## src/rtl/alu_pkg.sv

```systemverilog
// Shared types and constants for the ALU arbiter: FSM states, ALU select codes
// and the captured-operation record.
package alu_pkg;

  localparam int DATA_W = 8;

  typedef enum logic [1:0] {
    IDLE = 2'd0,
    EXEC = 2'd1,
    RESP = 2'd2
  } arb_state_e;

  localparam logic [3:0] OP_ADD = 4'b0000;
  localparam logic [3:0] OP_SUB = 4'b0001;
  localparam logic [3:0] OP_AND = 4'b0010;
  localparam logic [3:0] OP_OR  = 4'b0011;
  localparam logic [3:0] OP_XOR = 4'b0100;
  localparam logic [3:0] OP_NOT = 4'b0101;
  localparam logic [3:0] OP_SHL = 4'b0110;
  localparam logic [3:0] OP_SHR = 4'b0111;
  localparam logic [3:0] OP_INC = 4'b1000;
  localparam logic [3:0] OP_DEC = 4'b1001;

  typedef struct packed {
    logic [DATA_W-1:0] a;
    logic [DATA_W-1:0] b;
    logic [3:0]        sel;
    logic              id;
  } arb_op_t;

endpackage

```

## src/rtl/alu_8bit.sv

```systemverilog
// Combinational 8-bit ALU. Results are truncated to 8 bits; unused select
// codes produce zero.
module alu_8bit
  import alu_pkg::*;
(
  input  logic [DATA_W-1:0] a_i,
  input  logic [DATA_W-1:0] b_i,
  input  logic [3:0]        sel_i,
  output logic [DATA_W-1:0] result_o
);

  always_comb begin
    result_o = '0;
    case (sel_i)
      OP_ADD: result_o = a_i + b_i;
      OP_SUB: result_o = a_i - b_i;
      OP_AND: result_o = a_i & b_i;
      OP_OR:  result_o = a_i | b_i;
      OP_XOR: result_o = a_i ^ b_i;
      OP_NOT: result_o = ~a_i;
      OP_SHL: result_o = {a_i[DATA_W-2:0], 1'b0};
      OP_SHR: result_o = {1'b0, a_i[DATA_W-1:1]};
      OP_INC: result_o = a_i + 1'b1;
      OP_DEC: result_o = a_i - 1'b1;
      default: result_o = '0;
    endcase
  end

endmodule

```

## src/rtl/alu_arbiter.sv

```systemverilog
// Two-requester front end sharing one alu_8bit: IDLE grants, EXEC computes,
// RESP holds the result. ALU_ARB_FIXED_PRIO_EN makes requester 0 win every tie.
module alu_arbiter
  import alu_pkg::*;
#(
  parameter int DATA_W = 8  // must stay 8 to match alu_8bit
) (
  input  logic              clk,
  input  logic              rst,
  input  logic              req0_valid,
  output logic              req0_ready,
  input  logic [DATA_W-1:0] req0_a,
  input  logic [DATA_W-1:0] req0_b,
  input  logic [3:0]        req0_sel,
  input  logic              req1_valid,
  output logic              req1_ready,
  input  logic [DATA_W-1:0] req1_a,
  input  logic [DATA_W-1:0] req1_b,
  input  logic [3:0]        req1_sel,
  output logic              rsp_valid,
  input  logic              rsp_ready,
  output logic [DATA_W-1:0] rsp_result,
  output logic              rsp_id,
  output logic              busy
);

  arb_state_e        state_q, state_d;
  arb_op_t           op_q, op_d;
  logic [DATA_W-1:0] res_q, res_d;
  logic              id_q, id_d;
  logic [DATA_W-1:0] alu_res;
  logic              gnt0, gnt1, take;

`ifndef ALU_ARB_FIXED_PRIO_EN
  // 1 means requester 1 was granted last, so requester 0 wins the next tie.
  logic last_q, last_d;
`endif

  alu_8bit u_alu (
    .a_i      (op_q.a),
    .b_i      (op_q.b),
    .sel_i    (op_q.sel),
    .result_o (alu_res)
  );

  always_comb begin
`ifdef ALU_ARB_FIXED_PRIO_EN
    gnt0 = req0_valid;
`else
    gnt0 = req0_valid && (!req1_valid || last_q);
`endif
    gnt1 = req1_valid && !gnt0;
    take = (state_q == IDLE) && (req0_valid || req1_valid) && !rst;
  end

  assign req0_ready = take && gnt0;
  assign req1_ready = take && gnt1;

  always_comb begin
    state_d = state_q;
    op_d    = op_q;
    res_d   = res_q;
    id_d    = id_q;
`ifndef ALU_ARB_FIXED_PRIO_EN
    last_d  = last_q;
`endif
    case (state_q)
      IDLE: if (take) begin
        state_d = EXEC;
        if (gnt0) op_d = '{a: req0_a, b: req0_b, sel: req0_sel, id: 1'b0};
        else      op_d = '{a: req1_a, b: req1_b, sel: req1_sel, id: 1'b1};
`ifndef ALU_ARB_FIXED_PRIO_EN
        last_d = gnt1;
`endif
      end
      EXEC: begin
        state_d = RESP;
        res_d   = alu_res;
        id_d    = op_q.id;
      end
      RESP: if (rsp_ready) state_d = IDLE;
      default: state_d = IDLE;
    endcase
  end

  always_ff @(posedge clk) begin
    if (rst) begin
      state_q <= IDLE;
      op_q    <= '0;
      res_q   <= '0;
      id_q    <= 1'b0;
`ifndef ALU_ARB_FIXED_PRIO_EN
      last_q  <= 1'b1;
`endif
    end else begin
      state_q <= state_d;
      op_q    <= op_d;
      res_q   <= res_d;
      id_q    <= id_d;
`ifndef ALU_ARB_FIXED_PRIO_EN
      last_q  <= last_d;
`endif
    end
  end

  assign rsp_valid  = (state_q == RESP);
  assign rsp_result = res_q;
  assign rsp_id     = id_q;
  assign busy       = (state_q != IDLE);

endmodule

```

## config.mk

```make
export PLATFORM = ihp-sg13g2
export DESIGN_NAME = alu_arbiter
export DESIGN_NICKNAME = d
export VERILOG_FILES = /design/src/rtl/alu_pkg.sv /design/src/rtl/alu_8bit.sv /design/src/rtl/alu_arbiter.sv
export SDC_FILE = /design/constraint.sdc
export NUM_CORES = 1
export LEC_CHECK = 0
export BUFFER_PORTS_ARGS = -buffer_cell sg13g2_buf_2
export CAP_MARGIN = 40
export CORE_MARGIN = 20
export CORE_UTILIZATION = 25
export CTS_CLUSTER_DIAMETER = 60
export DETAILED_ROUTE_END_ITERATION = 10
export SLEW_MARGIN = 0
export SYNTH_ARGS = -nofsm -noshare
export SYNTH_HDL_FRONTEND = slang
export SYNTH_SLANG_ARGS = --single-unit
export TNS_END_PERCENT = 1
```

## constraint.sdc

```tcl
create_clock -name clk -period 2.1 [get_ports clk]
set_input_delay 0.105 -clock clk [delete_from_list [all_inputs] [get_ports clk]]
set_output_delay 0.105 -clock clk [all_outputs]
set_load 0.05 [all_outputs]
```

# Word level (Yosys, flattened, before mapping)
# Index checks and enable logic that the tools add are counted.
# classes
n_reduce_logical,16
n_addsub,4
eq_ne,13
bitwise,4
n_mux,5
# ops
op,n
8-bit case mux with 10 select lines,1
21-bit two-way mux,1
"4-bit by 3-bit equality test with 1-bit output, second input constant",4
"8-bit by 1-bit adder with 8-bit output, second input constant",1
8-bit adder,1
8-bit AND,1
"4-bit by 2-bit equality test with 1-bit output, second input constant",2
"4-bit equality test, second input constant",2
8-bit inverter,1
8-bit OR,1
"8-bit by 1-bit subtractor with 8-bit output, second input constant",1
8-bit subtractor,1
8-bit XOR,1
1-bit logical AND,6
2-bit case mux with 3 select lines,1
"4-bit by 1-bit equality test with 1-bit output, second input constant",1
4-bit logical NOT,1
2-bit two-way mux,2
2-bit AND reduction,2
1-bit logical NOT,3
"2-bit by 1-bit equality test with 1-bit output, second input constant",1
"2-bit equality test, second input constant",1
2-bit logical NOT,1
1-bit logical OR,2
3 further kinds,3
# word_totals
reg_bits,33
out_inout_bits,13
in_bits,45
word_cells,50

# Logic depth before layout (Yosys ltp)
# Gate-level depths: netlist of the first run.
# depth
depth_word,6
ltp_mapped,11
ltp_nobuf,9

# Cells and area by module
# Synthesis of the first run repeated with hierarchy kept, for this count alone.
# unflattened
hier_cells,368
hier_area_um2,4960.2
# modules_own_cells
mod,cells_each,n_inst,area_each_um2,seq_area_each_um2
alu_arbiter,175,1,3089.9,1616.6
alu_8bit,193,1,1870.2,0.0

# Worst setup path after synthesis of the first run
# Ideal clock, no wire load.
# synth_path
kind,register to register
from,register op_q[3] (netlist name)
to,register res_q[7] (netlist: rsp_result[7])
slack_ns,0.593
t_required_ns,1.975
arrival_ns,1.382
setup_ns,0.125
path_stages_with_launch,12
path_cell_list,dfrbpq_1 > buf_8 > or2_1 > buf_4 > o21ai_1 > nand3_1 > a221oi_1 > or4_1 > nand4_1 > a22oi_1 > or3_1 > nand3_1
# synth_between
elab_chain_len,2
word_cells_on_any_way,11
classes_between,eq/ne: 9; mux: 1; reduce/logical: 1
# synth_lines
item,line,text
from (decl),alu_arbiter.sv:28,"arb_op_t op_q, op_d;"
from (signal assigned),alu_arbiter.sv:97,op_q <= op_d;
4-bit equality test (tied with other cells),alu_8bit.sv:14,case (sel_i)
8-bit case mux with 10 select lines (*),alu_8bit.sv:14,
to (signal assigned),alu_arbiter.sv:98,res_q <= res_d;
to (decl),alu_arbiter.sv:29,"logic [DATA_W-1:0] res_q, res_d;"
# Mark *: on every way between the ends. The rest lies on a longest branch, timed or not.
# A chain may end at the register's enable or synchronous reset.

# Final worst setup path of the first run
# layout_path
from,register op_q[4] (netlist name)
to,register res_q[7] (netlist: rsp_result[7])
# The elaborated chain is that of the path after synthesis.

==> results of run 1 <==
==> final timing paths <==
kind / endpoint / cells past startpoint / slack, ns / start
min: state_q[1] / 2 / 0.09 / rst
min reg2reg: rsp_id / 2 / 0.29 / op_q[0]
max reg2reg: rsp_result[7] / 10 / 0.26 / op_q[4]
max: rsp_result[7] / 10 / 0.26 / op_q[4]
==> synthesized netlist by cell type, drive strengths merged, types with 9 or more instances <==
cell,instances
a21oi,17
a221oi,12
a22oi,12
buf,29
dfrbpq,33
inv,15
mux2,23
nand2,18
nand2b,9
nand3,14
nor2,73
nor2b,16
nor3,38
o21ai,32
xnor2,9
==> critical path: cells and delay by family, from the launching register on <==
family,cells,cell delay (ns)
compound gates,3,0.52
buf+inv,2,0.26
flops,1,0.24
simple gates,5,0.69
==> per-layer routing <==
layer / global-route usage / vias up / routed length (µm)
Metal1: - / 1512 / -
Metal2: 0.1308 / 1294 / 6412
Metal3: 0.07003 / 83 / 4798
Metal4: 0 / 0 / 458
Metal5: 0 / - / 0
==> cell type report <==
cell class | count | area, µm² | area share
Multi-Input combinational cell | 300 | 2992 | 0.5029
Sequential cell | 33 | 1617 | 0.2717
Timing Repair Buffer | 91 | 767.5 | 0.1290
Tie cell | 33 | 239.5 | 0.04026
Clock buffer | 9 | 212.3 | 0.03568
Inverter | 15 | 83.46 | 0.01403
Clock inverter | 7 | 38.10 | 0.006404
==> registers in the layout, summed over array words and instances (netlist names) <==
name and count:
rsp_result 8, op_q 21, rsp_id 1, state_q 2
last_q 1
==> where the power goes <==
group	total [mW]	internal, mW	switching [mW]
sequential	1.01	0.949	0.0580
combinational	0.669	0.272	0.396
clock	0.519	0.324	0.195
==> logic make-up after synthesis <==
family	after synthesis
buffers and inverters	44
XOR/XNOR	13
multiplexers	23
other	1
flip-flops	33
AND/OR/NAND/NOR	186
AO/OA/AOI/OAI	78
==> stage by stage <==
step	setup slack (ns)	instance area [µm²]	cells
final	0.2636	5949	488
after global routing	0.1180	5949	488
after CTS	0.3164	5949	488
after detailed placement	0.3193	5699	472
after global placement	0.3721	5699	472
after floorplan	0.5930	5195	410
==> results.md, run 1 <==
* XOR/XNOR Fraction of Synth Area at 0.03803
* Slew Viols, Final at 0
* CTS tree: done
* Commonest non-fill, non-tap cell in the layout: nor2_1
* Setup_tns at 0 ns
* Area Growth Syn to Fin at 19.89%
* Drt total wl at 11.67 mm
* Ys Warns at 1
* Core ar. at 0.01914 mm²
* RSZ-0062 raised after global routing: no
* Initial antenna violation count at 0
* Die Width at 180.9 µm
* Clk buf depth at 2
* Die height at 180.9 µm
* DR vias/cell at 5.920
* Avg Cell Area, Syn at 13.13 µm²
* Proportion of synthesized area in mux cells at 0.08410
* Gpl congestion at 0.5335
* Clock Latency Late Sink at 0.17 ns
* Worst path arrival time at 1.89 ns
* DR pass1 iterations at 4
* Status: finished, final reports clean
* Drt wl/cell at 23.91 µm
* Taps Inserted at 0
* Largest net degree at the start of global routing at 9
* First-pass GRT wire length at 18.09 mm
* Number of nets in the layout at 528
* Largest family of logic cells by synthesized area: simple AND/OR/NAND/NOR gates
* H-tree depth at 3
* Num CTS Buffers at 9
* Crit-path cells: buf_1 > inv_2 > o21ai_1 > nand3_1 > a221oi_1 > or4_1 > nand4_1 > a22oi_1 > or3_1 > nand3_1
* Die ar. at 0.03272 mm²
* Top cell type's share of synthesized area at 0.3258
* Final global-route overflow total at 0
* Fin crit period at 1.836 ns
* HPWL Detailed at 9.472 mm
* Simple-Gate Fraction of Synth Area at 0.3159
* DRT antenna net count at 0
* Rel. slew slack at 0.8538
* Mapped Area at 0.004962 mm²
* Worst ir drop on vdd at 2.442 mV
* Post-synthesis sequential area ratio at 0.3258
* CTS Hold Bufs at 0
* Compound-Gate Fraction of Synth Area at 0.1648
* WP data required at 2.15 ns
* Total track usage at 0.04843
* Post-layout util at 0.3109
* Area leader, netlist: dfrbpq_1
* Post-Route Skew at 0.003546 ns
* Final period util at 0.8745
* Drt drc at 0
* Slowest stage cell, crit path: a221oi_1
* Clock Pin Slew Worst Setup and Hold Paths at 0.03 ns
* Setup violations, final at 0
* Post-CTS setup buffers at 0
* Antenna fix cells at 0
* PortBufs at 57
* Fraction of layout cells with a size suffix above 1 at 0.1455
* Hold violation count in the final report at 0
* Cells after synthesis at 378
* Rows at 36
* Max-fanout violation count at 0
* Fmax at 0.5445 GHz
* Vias in the first global route at 2837
* Slowest stage delay, CP at 0.26 ns
* Post_cts resized at 0
* CP Launch Type: flop
* Pleak at 841.7 nW
* Power density cells at 368.9 mW/mm²
* Total of max-cap violations at 0
* Root Buffer: buf_8
* Total clock sinks at 33
* Most used cell, CP: nand3_1
* Critical path class: flop to flop
* Final hold slack at 0.08852 ns
* Fillers at 1323
* Worst-margin pin slew at 0.3666 ns
* Tot Pwr at 2.195 mW
* Initial Utilization at 0.2593
* DRT iter0 DRCs at 172
* Vias at 2889
* Endpoint class of the critical path: flop
* Seq cells post-synth at 33
* Post-synthesis cell type count at 31
* Leading cell types by total area after synthesis: dfrbpq_1, nor2_1, mux2_1
* Min-delay worst type: primary input to flop
* Most frequent cells in the layout: nor2_1, buf_2, nor3_1
* Maximum fanout along the worst path at 7
* Most common flop cell mapped by yosys: dfrbpq_1
* IO Count at 58
(Power assumes the default switching activity.)
==> run 2, diff against run 1 <==
--- a/config.mk
+++ b/config.mk
@@ -5,6 +5,7 @@
 export SDC_FILE = /design/constraint.sdc
 export NUM_CORES = 1
 export LEC_CHECK = 0
+export ABC_AREA = 1
 export BUFFER_PORTS_ARGS = -buffer_cell sg13g2_buf_2
 export CAP_MARGIN = 40
 export CORE_MARGIN = 20
==> run 2 against run 1 <==
Against the previous run: routed wire length decreased by 5.2%; clock-buffer cell count did not move; non-clock buffer count fell by 22; die area down 13%; setup slack worse by 0.0019 ns; clock power is 34% lower; highest routed layer unchanged; sequential power shrank 6%; global-route usage rose by 0.40 points.
==> results.md, run 2 <==
* Status: finished, final reports clean
* Setup violations, final at 0
* Most common library cells after synthesis: a21oi_1, nand2_1, inv_1
* CP Launch Type: flop
* Top-count cell post-synth: a21oi_1
* Worst Hold End: op_q[3]
* Commonest non-fill, non-tap cell in the layout: buf_2
* Most common flop cell mapped by yosys: dfrbpq_1
* Most used cell, CP: nand3_1
* Vias at 2550
* Fraction of layout cells with a size suffix above 1 at 0.1787
* Min-delay worst type: primary input to flop
* Final period util at 0.8754
* Critical path class: flop to flop
* CTS tree: done
* Root Buffer: buf_4
* CTS Hold Bufs at 0
* Power density cells at 335.8 mW/mm²
* Beginning of the worst hold path: rst
* Setup_tns at 0 ns
* Crit-path cells: inv_1 > nor2_1 > nand2_1 > inv_1 > a21oi_2 > nand3_1 > nor2b_2 > nand3_1 > nand3_1 > nand3_1 > nand2_2 > nand2_2 > nand3_1 > nand3_1 > a21oi_1
* Total track usage at 0.05248
* Worst-margin pin slew at 0.4754 ns
* Post-Route Skew at 0.008073 ns
* Finished Layout Cells at 431
* Total clock sinks at 33
* Slowest stage delay, CP at 0.26 ns
* DRT iter0 DRCs at 119
* Hold violation count in the final report at 0
* Drt wl/cell at 25.67 µm
* Clk buf depth at 2
* Pleak at 694.9 nW
* Number of nets in the layout at 471
* DRT antenna net count at 0
* Worst ir drop on vdd at 3.770 mV
* Initial antenna violation count at 0
* Worst reg2reg path endpoint: rsp_result[7]
* H-tree depth at 3
* IO Count at 58
* Area leader, netlist: dfrbpq_1
* Final hold slack at 0.04332 ns
* Ys Warns at 1
* Clock Latency Late Sink at 0.24 ns
* Slowest stage cell, crit path: dfrbpq_1
* Die height at 168.6 µm
* WP data required at 2.21 ns
* Rows at 33
* Avg Cell Area, Syn at 12.76 µm²
* Taps Inserted at 0
* Largest net degree at the start of global routing at 9
* Antenna fix cells at 0
* Num CTS Buffers at 9
* Rel. slew slack at 0.8104
* Gpl congestion at 0.5339
* HPWL Detailed at 9.022 mm
* Fin crit period at 1.838 ns
* DR pass1 iterations at 4
* PortBufs at 57
* Crit. Startpoint: op_q[1]
* First-pass GRT wire length at 16.54 mm
* RSZ-0062 raised after global routing: no
* Mapped Area at 0.004135 mm²
* Die ar. at 0.02843 mm²
* Post-CTS setup buffers at 0
* Drt total wl at 11.06 mm
* Drt drc at 0
* Clock Pin Slew Worst Setup and Hold Paths at 0.04 ns
* Reg2Reg Launch Point: op_q[1]
* Hold path cells at 2
* Slew Viols, Final at 0
* Final global-route overflow total at 0
* DR vias/cell at 5.916
* Die Width at 168.6 µm
* Total of max-cap violations at 0
* Placed Cells at 415
* Cells after synthesis at 324
* Most frequent cells in the layout: buf_2, a21oi_1, nand2_1
* Post-synthesis cell type count at 26
* Max-fanout violation count at 0
* Vias in the first global route at 2514
* Largest Register: op_q
* Initial Utilization at 0.2587
* Post_cts resized at 0
* Flop-to-flop setup slack at 0.26 ns
* R2R depth at 15
* Seq cells post-synth at 33
* Maximum fanout along the worst path at 6
* Leading cell types by total area after synthesis: dfrbpq_1, a21oi_1, nand2_1
* Endpoint class of the critical path: flop
* Fmax at 0.5440 GHz
* Top cell type's share of synthesized area at 0.3910
* Worst path arrival time at 1.95 ns
* Area Growth Syn to Fin at 22.64%
* Post-synthesis sequential area ratio at 0.3910
* Core ar. at 0.01599 mm²
* Max reg flops at 21
## run 2: changes by cell type in the layout (fill, tap and decap cells not counted), moves of 20 or more
| cell | change |
|---|---|
| mux2_1 | -23 |
| nand2_1 | +27 |
| nor2_1 | -43 |
| inv_1 | +23 |
| a21oi_1 | +31 |
| nor3_1 | -33 |
| buf_1 | -20 |
## run 2: worst max path at each step
stage                     depth (start not counted)            end  slack [ns]
after floorplan                                  14  rsp_result[7]        0.58
after global placement                            8       op_q[14]        0.38
after detailed placement                         17  rsp_result[7]        0.32
after CTS                                         7     req1_ready        0.13
after global routing                             17  rsp_result[7]        0.15
final                                            15  rsp_result[7]        0.26
## run 2: cell families (layout without fill, tap and decap cells)
group	Yosys count	after routing	synth area share
xor gates and xnor gates	3	3	0.01053
buffers and inverters	47	122	0.06627
and+or+nand+nor	133	133	0.2677
DFF	33	33	0.3910
AOI/OAI and AO/OA	107	107	0.2627
other	1	33	0.001755
## run 2: report_power, final
group	switching [mW]	internal, mW
Sequential	0.0377	0.915
Clock	0.172	0.167
Combinational	0.260	0.150
## run 2: cell type report
cell class | count | area (µm²)
fill | 1100 | 10920
multi-input combinational | 243 | 2241
sequential | 33 | 1617
timing repair buffer | 69 | 604.2
tie | 33 | 239.5
inverter | 37 | 201.4
clock buffer | 9 | 130.6
clock inverter | 7 | 38.10
## run 2: routing by layer
| layer | wire length [µm] | global-route usage |
|---|---|---|
| Metal5 | 0 | 0 |
| Metal4 | 476 | 0 |
| Metal3 | 4907 | 0.08514 |
| Metal2 | 5679 | 0.1300 |
## run 2: critical path, delay by kind of cell, from the launching register on
family          cells  cell delay [ns]
compound gates      2             0.15
buf+inv             2             0.22
flops               1             0.26
simple gates       11             1.09
## run 2: stage by stage
stage          setup slack, ns  area [µm²]  utilization  total power, mW
6_report                0.2617        5071       0.3172            1.703
5_1_grt                 0.1531        5071       0.3172            1.791
4_1_cts                 0.1341        5068       0.3170            1.712
3_5_place_dp            0.3176        4899       0.3064            1.368
3_3_place_gp            0.3807        4899       0.3064            1.359
2_1_floorplan           0.5804        4367            -            1.240
==> run 3, diff against run 2 <==
--- a/config.mk
+++ b/config.mk
@@ -10,6 +10,7 @@
 export CAP_MARGIN = 40
 export CORE_MARGIN = 20
 export CORE_UTILIZATION = 25
+export CTS_BUF_LIST = sg13g2_buf_16
 export CTS_CLUSTER_DIAMETER = 60
 export DETAILED_ROUTE_END_ITERATION = 10
 export SLEW_MARGIN = 0
==> run 3 against run 2 <==
Against the previous run: via count fell by 0.35%; power increased by 32%; setup slack improved by 0.013 ns; final cell count stayed put; critical path type is now flop to output pin; critical endpoint is now req1_ready; largest cell class unchanged.
==> results.md, run 3 (same netlist as run 2, synthesis figures left out) <==
* Status: finished, final reports clean
* Reg2Reg Launch Point: op_q[1]
* Tot Pwr at 2.239 mW
* Number of nets in the layout at 471
* Drt total wl at 10.98 mm
* First-pass GRT wire length at 16.50 mm
* Maximum fanout along the worst path at 8
* Final period util at 0.8691
* Power density cells at 419.0 mW/mm²
* Vias in the first global route at 2514
* Metal4 wire length at 522 µm
* RSZ-0062 raised after global routing: no
* Pleak at 686.1 nW
* Rel. slew slack at 0.8018
* Final hold slack at 0.1159 ns
* Max-fanout violation count at 0
* Hold path cells at 2
* Most frequent cells in the layout: buf_2, a21oi_1, nand2_1
* Post-Route Skew at 0.008740 ns
* CTS Hold Bufs at 0
* Setup violations, final at 0
* Num CTS Buffers at 9
* DRT antenna net count at 0
* Fin crit period at 1.825 ns
* Worst path arrival time at 1.72 ns
* Area Growth Syn to Fin at 29.27%
* Clock Pin Slew Worst Setup and Hold Paths at 0.02 ns
* Taps Inserted at 0
* Fillers at 1083
* Crit-path cells: nor2_1 > o21ai_1 > nor2_1 > nand2_1 > inv_1 > buf_1 > buf_2
* Critical path class: flop to output pin
* Rows at 33
* Metal2 WL at 5.558 mm
* Clock Latency Late Sink at 0.16 ns
* Routed wl Metal3 at 4.895 mm
* Vias at 2541
* Final global-route overflow total at 0
* Antenna fix cells at 0
* Worst-margin pin slew at 0.4970 ns
* Flop-to-flop setup slack at 0.27 ns
* Total of max-cap violations at 0
* Worst reg2reg path endpoint: rsp_result[7]
* IO Count at 58
* CP Buf/Inv Count at 3
* CTS tree: done
* Beginning of the worst hold path: rst
* R2R depth at 15
* Fmax at 0.5479 GHz
* Die height at 168.6 µm
* DRT iter0 DRCs at 80
* Post-layout util at 0.3344
* DR vias/cell at 5.896
* DR pass1 iterations at 4
* Slew Viols, Final at 0
* Slowest stage cell, crit path: nor2_1
* Commonest non-fill, non-tap cell in the layout: buf_2
* Largest Register: op_q
* Initial antenna violation count at 0
* Drt drc at 0
* Initial Utilization at 0.2587
* Slowest stage delay, CP at 0.31 ns
* Die Width at 168.6 µm
* H-tree depth at 3
* Core ar. at 0.01599 mm²
* Post_cts resized at 0
* Clk buf depth at 2
* Die ar. at 0.02843 mm²
* Setup_tns at 0 ns
* Worst ir drop on vdd at 6.477 mV
* Largest net degree at the start of global routing at 9
* Most used cell, CP: nor2_1
* Fraction of layout cells with a size suffix above 1 at 0.1763
* Worst Hold End: op_q[3]
* CP Launch Type: flop
* WP data required at 2.00 ns
* Root Buffer: buf_16
* Endpoint class of the critical path: output pin
* Total track usage at 0.05196
* Hold violation count in the final report at 0
* Total clock sinks at 33
* HPWL Detailed at 9.022 mm
* Post-CTS setup buffers at 0
* Top delay family on crit path: simple AND/OR/NAND/NOR gates
* PortBufs at 57
* Max reg flops at 21
* Min-delay worst type: primary input to flop
* Drt wl/cell at 25.47 µm
* Gpl congestion at 0.5339
-- run 3: changes by cell type in the layout (fill, tap and decap cells not counted) --
cell / change
buf_16: +9
buf_4: -9
nor2_1: +1
nor2_2: -1
-- run 3: report_power, final --
group / switching [mW] / total, mW / internal, mW
Clock: 0.242 / 0.874 / 0.631
Combinational: 0.259 / 0.409 / 0.150
Sequential: 0.0370 / 0.957 / 0.920
Total: 0.538 / 2.24 / 1.70
-- run 3: worst register-to-register path, stage delays in order, from the launching register on --
cell      delay (ns)
dfrbpq_1        0.25
inv_1           0.09
nor2_1          0.10
nand2_1         0.12
inv_1           0.13
a21oi_2         0.08
nand3_1         0.09
nor2b_2         0.14
nand3_1         0.16
nand3_1         0.09
nand3_1         0.12
nand2_2         0.07
nand2_2         0.06
nand3_1         0.05
nand3_1         0.09
a21oi_1         0.07
-- run 3: how the worst max path moves through the flow --
| stage | start | endpoint | slack [ns] | depth (start not counted) |
|---|---|---|---|---|
| after floorplan | op_q[2] | rsp_result[7] | 0.58 | 14 |
| after global placement | state_q[1] | op_q[14] | 0.38 | 8 |
| after detailed placement | op_q[2] | rsp_result[7] | 0.32 | 17 |
| after CTS | state_q[1] | req1_ready | 0.22 | 7 |
| after global routing | state_q[1] | req1_ready | 0.06 | 7 |
| final | state_q[1] | req1_ready | 0.27 | 7 |
-- run 3: layout make-up --
type | instances | area (µm²) | area share
repair buffers | 69 | 604.2 | 0.1130
flip-flops and latches | 33 | 1617 | 0.3024
multi-input cells | 243 | 2237 | 0.4185
inverters | 37 | 201.4 | 0.03768
clock buffers | 9 | 408.2 | 0.07637
clock inverters | 7 | 38.10 | 0.007128
tie cells | 33 | 239.5 | 0.04481
-- run 3: routing by layer --
layer   global-route usage  share of wire
Metal3             0.08624           0.45
Metal5                   0              0
Metal2              0.1261           0.51
Metal4                   0          0.048
-- run 3: per-stage QoR --
step	instances	worst slack, ns	area [µm²]
detailed placement	415	0.3176	4899
global placement	415	0.3807	4899
global route	431	0.06444	5345
finish	431	0.2750	5345
CTS	431	0.2160	5345
floorplan	356	0.5804	4367
